==> config.mk <==
export PLATFORM = ihp-sg13g2
export DESIGN_NAME = seq_divider6
export DESIGN_NICKNAME = d
export VERILOG_FILES = /design/src/rtl/seq_divider6.sv
export SDC_FILE = /design/constraint.sdc
export NUM_CORES = 1
export LEC_CHECK = 0
export BUFFER_PORTS_ARGS = -buffer_cell sg13g2_buf_4
export CORE_MARGIN = 20
export CORE_UTILIZATION = 55
export CTS_CLUSTER_SIZE = 5
export DETAILED_ROUTE_END_ITERATION = 10
export GPL_TIMING_DRIVEN = 0
export HOLD_SLACK_MARGIN = 0.06
export PLACE_DENSITY = 0.81
export SETUP_SLACK_MARGIN = 0.15
export SYNTH_ARGS = -nofsm -noshare
export SYNTH_HDL_FRONTEND = slang
export SYNTH_SLANG_ARGS = --single-unit
export TNS_END_PERCENT = 5
==> constraint.sdc <==
create_clock -name clk -period 1.95 [get_ports clk]
set_input_delay 0.0975 -clock clk [delete_from_list [all_inputs] [get_ports clk]]
set_output_delay 0.0975 -clock clk [all_outputs]
set_load 0.005 [all_outputs]
==> src/rtl/seq_divider6.sv <==
// seq_divider6: sequential unsigned restoring divider, one quotient bit per clock.
// Start/busy/done handshake; divide-by-zero returns all-ones quotient with a flag.
// Optional macro SEQ_DIVIDER6_EARLY_EXIT_EN: finish immediately when dividend < divisor.
module seq_divider6 #(
  parameter int unsigned WIDTH = 6
) (
  input  logic             clk,
  input  logic             rst_n,
  input  logic             start,
  input  logic [WIDTH-1:0] dividend,
  input  logic [WIDTH-1:0] divisor,
  output logic             busy,
  output logic             done,
  output logic [WIDTH-1:0] quotient,
  output logic [WIDTH-1:0] remainder,
  output logic             div_by_zero
);

  localparam int unsigned CW = $clog2(WIDTH + 1);
  localparam logic [CW-1:0] LAST_STEP = CW'(WIDTH - 1);

  typedef enum logic [1:0] {
    IDLE = 2'd0,
    RUN  = 2'd1,
    DONE = 2'd2
  } state_t;

  state_t           state;
  logic [WIDTH:0]   p;      // partial remainder, one guard bit
  logic [WIDTH-1:0] d;      // dividend shifting out, quotient shifting in
  logic [WIDTH-1:0] v;      // latched divisor
  logic [CW-1:0]    count;

  logic [WIDTH:0]   p_shift_c;
  logic [WIDTH:0]   trial_c;
  logic [WIDTH:0]   p_next_c;
  logic [WIDTH-1:0] d_next_c;

  // One restoring step: shift in next dividend bit, trial-subtract, keep or restore
  always_comb begin
    p_shift_c = {p[WIDTH-1:0], d[WIDTH-1]};
    trial_c   = p_shift_c - {1'b0, v};
    p_next_c  = trial_c[WIDTH] ? p_shift_c : trial_c;
    d_next_c  = {d[WIDTH-2:0], ~trial_c[WIDTH]};
  end

  // Control FSM, datapath registers and registered handshake/result outputs
  always_ff @(posedge clk or negedge rst_n) begin
    if (!rst_n) begin
      state       <= IDLE;
      p           <= '0;
      d           <= '0;
      v           <= '0;
      count       <= '0;
      busy        <= 1'b0;
      done        <= 1'b0;
      quotient    <= '0;
      remainder   <= '0;
      div_by_zero <= 1'b0;
    end else begin
      case (state)
        IDLE, DONE: begin
          if (start) begin
            if (divisor == '0) begin
              state       <= DONE;
              busy        <= 1'b0;
              done        <= 1'b1;
              quotient    <= '1;
              remainder   <= dividend;
              div_by_zero <= 1'b1;
            end
`ifdef SEQ_DIVIDER6_EARLY_EXIT_EN
            else if (dividend < divisor) begin
              state       <= DONE;
              busy        <= 1'b0;
              done        <= 1'b1;
              quotient    <= '0;
              remainder   <= dividend;
              div_by_zero <= 1'b0;
            end
`endif
            else begin
              state       <= RUN;
              busy        <= 1'b1;
              done        <= 1'b0;
              d           <= dividend;
              v           <= divisor;
              p           <= '0;
              count       <= '0;
              div_by_zero <= 1'b0;
            end
          end else begin
            state <= IDLE;
            busy  <= 1'b0;
            done  <= 1'b0;
          end
        end

        RUN: begin
          p     <= p_next_c;
          d     <= d_next_c;
          count <= count + CW'(1);
          if (count == LAST_STEP) begin
            state     <= DONE;
            busy      <= 1'b0;
            done      <= 1'b1;
            quotient  <= d_next_c;
            remainder <= p_next_c[WIDTH-1:0];
          end
        end

        default: begin
          state <= IDLE;
          busy  <= 1'b0;
          done  <= 1'b0;
        end
      endcase
    end
  end

endmodule
==> results of run 1 <==
final timing paths:
check / start / end / slack (ns)
max: d[5] / remainder[2] / 0.23
min: divisor[3] / v[3] / 0.07
max in group asynchronous: rst_n / remainder[2] / 1.19
min in group asynchronous: rst_n / quotient[2] / 0.19
min reg2reg: quotient[5] / quotient[5] / 0.29
max reg2reg: d[5] / remainder[2] / 0.23
metal layers:
| layer | share of wire (%) | global-route usage (%) | up-vias |
|---|---|---|---|
| Metal1 | - | - | 903 |
| Metal2 | 55 | 18.8 | 852 |
| Metal3 | 43 | 11.2 | 29 |
| Metal4 | 1.7 | 0 | 2 |
| Metal5 | 0.48 | 0 | - |
metrics by stage:
| step | hold WS, ns | worst slack [ns] | util [%] | cells |
|---|---|---|---|---|
| 6_report | 0.0726 | 0.228 | 71.0 | 282 |
| 5_1_grt | 0.0644 | 0.0982 | 71.0 | 282 |
| 4_1_cts | 0.0612 | 0.192 | 70.2 | 278 |
| 3_5_place_dp | 0.283 | 0.159 | 67.3 | 264 |
| 3_3_place_gp | 0.272 | 0.396 | 65.6 | 250 |
| 2_1_floorplan | 0.193 | 0.574 | - | 221 |
cells by family (layout without fill, tap and decap cells):
family	count (synthesis)	count (layout)	synth area share (%)
simple gates	82	82	20.7
compound gates	57	57	16.2
flops	36	36	49.9
buf+inv	31	92	5.91
mux	10	10	5.24
xor+xnor	5	5	2.05
final cells by class:
type	instances	area [sq um]	area share (%)
buffer	8	83.5	1.95
clock buffer	9	131	3.05
clock inverter	4	21.8	0.509
inverter	23	125	2.93
multi-input combinational	154	1560	36.6
sequential	36	1770	41.3
timing repair buffer	48	588	13.7
synth_stat cells, types with 3 or more instances:
cell type	count
a22oi_1	10
mux2_1	8
buf_1	5
nand2_1	26
a221oi_1	3
o21ai_1	29
or3_1	3
inv_1	23
nor2_1	9
nand2b_1	11
xnor2_1	3
a21oi_1	10
a21o_1	4
dfrbpq_1	36
nand3b_1	3
nand3_1	8
nor3_1	7
and2_1	3
nor2b_1	6
registers in the layout (all words and copies together) (netlist names):
register     count
d                6
p                6
quotient         6
remainder        6
v                6
count            3
div_by_zero      1
done             1
state            1
power by group through the flow:
stage	Combinational [mW]	Clock, mW	Sequential [mW]
after floorplan	0.969	0	1.60
after global placement	1.33	0	1.63
after detailed placement	1.42	0	1.64
after CTS	1.43	0.356	1.63
after global routing	1.60	0.387	1.65
final	1.46	0.354	1.63
what timing repair did:
item / 4_1_cts / 5_1_grt
setup endpoints to repair: 1 / 6
endpoints found under the hold margin: 1 / 2
setup buffers: 0 / 2
hold buffers: 1 / 2
pin swaps: 0 / 3
resized for setup: 1 / 2
worst reg2reg max path: cells and delay by family, from the launching register on:
family | cells | stage delay [ns]
compound gates | 4 | 0.49
buf+inv | 3 | 0.30
flops | 1 | 0.23
mux | 1 | 0.20
simple gates | 3 | 0.37
==> out/qor.txt, run 1 <==
CP delay by family, top = compound AO/OA/AOI/OAI gates
DR vias/cell = 6.33
Mapped Area = 3530 sq um
period utilization = 88.3%
grt ovf = 0
internal power = 2.36 mW
ys flop type = dfrbpq_1
Hold Path Cell Cnt = 3
I/O pins = 30
Root Buffer = buf_4
Die ar. = 14400 sq um
Slew Viols, Final = 0
drt pass-1 iters = 4
warnings from Yosys = 1
worst-margin pin slew = 0.337 ns
Comb power frac = 42.3%
max-cap viol count = 0
gr usage total = 7.25%
setup tns final = 0 ns
pins over their fanout limit = 0
Worst EP arrival = 1.81 ns
status = finished, final reports clean
Die Y = 120 um
DRT antenna net count = 0
# port buffers = 29
most common cell after layout, fill and taps aside = buf_4
H-tree Lvls = 3
Crit Path Class = flop to flop
Req. time, crit path = 2.04 ns
hold crit path type = input port to flop
setup violators final = 0
post-synth top area share = 49.9%
WP buf/inv = 3
final instance area = 4280 sq um
vias in the first global route = 1774
cell depth of the worst setup path = 11
largest area contributor in the netlist = dfrbpq_1
Routed Metal2 length = 3940 um
wire length on Metal3 = 3120 um
Pwr per Cell Area = 804 nW/um^2
# fillers = 292
CP cell instances = nand2b_2 -> o21ai_1 -> o21ai_1 -> o21ai_1 -> buf_1 -> o21ai_1 -> and2_1 -> buf_8 -> buf_2 -> mux2_1 -> nor4_2
hpwl dp = 5520 um
Skew-Pair Late Insertion Delay = 0.23 ns
Post-Syn Instances = 221
Yosys reg bits = 36
clk sinks = 36
largest net degree at the start of global routing = 9
crit-path max cell delay = 0.23 ns
switching part of the total = 31.4%
Synth Area per Inst = 16.0 sq um
# DRC = 0
CP max FO = 8
Clock Tree Buf Depth = 2
critical path's slowest cell = dfrbpq_2
Worst VDD drop = 0.00610 V
core area = 6020 sq um
die width = 120 um
Seq/Total Area, Yosys = 49.9%
fmax = 581 MHz
min cycle time layout = 1.72 ns
area delta synth->final = 21.1%
post-synth net total = 236
Metal4 WL post-DR = 120 um
TritonCTS clock tree = done
CP dominant cell by count = o21ai_1
switching power = 1.08 mW
first-pass GRT wire length = 11200 um
antenna violations before repair = 0
clock power share = 10.3%
Clk pin slew, worst setup/hold paths = 0.04 ns
Initial Util = 58.6%
final hold violations = 0
Reg power frac = 47.4%
FF-to-FF path depth = 11
share of cells above drive strength 1 = 17.4%
Worst Clk Skew = 0.00769 ns
final WL = 7220 um
crit path capture type = flop
WL/cell = 25.6 um
commonest cells after routing, fill and taps aside = buf_4, dfrbpq_1, o21ai_1, inv_1, nand2_1
gpl congestion = 0.492
std cell rows = 20
Inserted Clock Buffers = 9
vias after detailed routing = 1786
DRT iter0 DRCs = 65
launching element type of the critical path = flop
Overall Power = 3.44 mW
instance area at placement = 4060 sq um
leakage = 136 nW
Area contributors post-synth = dfrbpq_1, o21ai_1, nand2_1, mux2_1, inv_1
num tapcells = 0
Final nets = 295
count of different cell masters after synthesis = 30
Slew Limit Headroom = 86.6%
n_diodes = 0
RSZ-0062 raised after global routing = true
(Power assumes the default switching activity.)
==> inputs of run 2 (changes only) <==
HOLD_SLACK_MARGIN = 0.12   (was 0.06)
==> run 2 against run 1 <==
Clock skew hardly changed. Critical path type unchanged. Maximum frequency is 0.45% higher. Via count is 2.6% higher.
==> out/qor.txt, run 2 (synthesized netlist as in run 1, its figures left out) <==
CP max FO = 8
DRT iter0 DRCs = 74
std cell rows = 20
max-cap viol count = 0
min cycle time layout = 1.71 ns
die width = 120 um
status = finished, final reports clean
Final nets = 302
most common cell after layout, fill and taps aside = buf_4
hold crit path type = input port to flop
num tapcells = 0
Skew-Pair Late Insertion Delay = 0.23 ns
gr usage total = 7.48%
launching element type of the critical path = flop
Clock Tree Buf Depth = 2
first-pass GRT wire length = 11500 um
FF-to-FF path depth = 10
hpwl dp = 5520 um
final instance area = 4400 sq um
n_diodes = 0
antenna violations before repair = 0
Root Buffer = buf_4
I/O pins = 30
Worst VDD drop = 0.00600 V
instance area at placement = 4060 sq um
drt pass-1 iters = 4
Initial Util = 58.6%
H-tree Lvls = 3
leakage = 130 nW
Slew Viols, Final = 0
pins over their fanout limit = 0
core area = 6020 sq um
worst-margin pin slew = 0.354 ns
setup violators final = 0
Req. time, crit path = 2.04 ns
largest net degree at the start of global routing = 9
DRT antenna net count = 0
area delta synth->final = 24.6%
period utilization = 87.9%
fin cells = 289
Inserted Clock Buffers = 9
DR vias/cell = 6.34
commonest cells after routing, fill and taps aside = buf_4, dfrbpq_1, o21ai_1, inv_1, nand2_1
Slew Limit Headroom = 85.9%
Placed Instances = 264
Hold Slack = 0.159 ns
crit path capture type = flop
setup tns final = 0 ns
Worst EP arrival = 1.80 ns
gpl congestion = 0.492
fmax = 583 MHz
# DRC = 0
WL/cell = 25.7 um
vias after detailed routing = 1832
Hold Path Cell Cnt = 5
TritonCTS clock tree = done
Crit Path Class = flop to flop
RSZ-0062 raised after global routing = true
final hold violations = 0
vias in the first global route = 1814
grt ovf = 0
Pwr per Cell Area = 781 nW/um^2
# port buffers = 29
Clk pin slew, worst setup/hold paths = 0.04 ns
Die Y = 120 um
final WL = 7430 um
clk sinks = 36
Die ar. = 14400 sq um
# fillers = 285
Core Util, Final = 73.1%
Worst Clk Skew = 0.00732 ns
share of cells above drive strength 1 = 17.0%
-- run 2: critical path, cell delays in order, from the launching register on --
cell      delay, ns
dfrbpq_2       0.22
nand2b_2       0.14
o21ai_1        0.15
o21ai_1        0.12
o21ai_1        0.16
or3_1          0.14
and2_1         0.11
buf_8          0.08
buf_2          0.13
mux2_1         0.20
nor4_2         0.12
-- run 2: final cells by class --
type	instances	area, sq um	area share (%)
Timing Repair Buffer	55	711	16.2
Clock inverter	4	21.8	0.495
Multi-Input combinational cell	154	1560	35.5
Buffer	8	83.5	1.90
Clock buffer	9	131	2.97
Sequential cell	36	1770	40.1
Inverter	23	125	2.84
-- run 2: final timing paths --
check / from / endpoint / slack (ns)
worst max-delay path: d[5] / remainder[2] / 0.24
worst min-delay path: dividend[2] / d[2] / 0.16
worst max register to register: d[5] / remainder[2] / 0.24
worst min register to register: quotient[5] / quotient[5] / 0.29
max in group asynchronous: rst_n / remainder[2] / 1.20
min in group asynchronous: rst_n / quotient[2] / 0.19
-- run 2: power by group --
part | switching (mW) | internal (mW)
Combinational | 0.729 | 0.728
Clock | 0.178 | 0.175
Sequential | 0.168 | 1.46
-- run 2: what timing repair did --
action,in CTS,in global routing
setup buffers,0,1
hold buffers,11,0
endpoints found under the setup margin,1,10
pin swaps,0,3
hold endpoints to repair,13,0
gates resized for setup,1,2
-- run 2: through the flow --
step / setup WS [ns] / power [mW]
4_1_cts: 0.192 / 3.43
5_1_grt: 0.0918 / 3.64
3_5_place_dp: 0.159 / 3.05
6_report: 0.236 / 3.44
2_1_floorplan: 0.574 / 2.56
3_3_place_gp: 0.396 / 2.96
-- run 2: layer usage --
| layer | up-vias | GRT usage, % | wire length [um] |
|---|---|---|---|
| Metal5 | - | 0 | 0 |
| Metal1 | 918 | - | - |
| Metal3 | 46 | 11.3 | 3160 |
| Metal4 | 0 | 0 | 199 |
| Metal2 | 868 | 19.7 | 4070 |
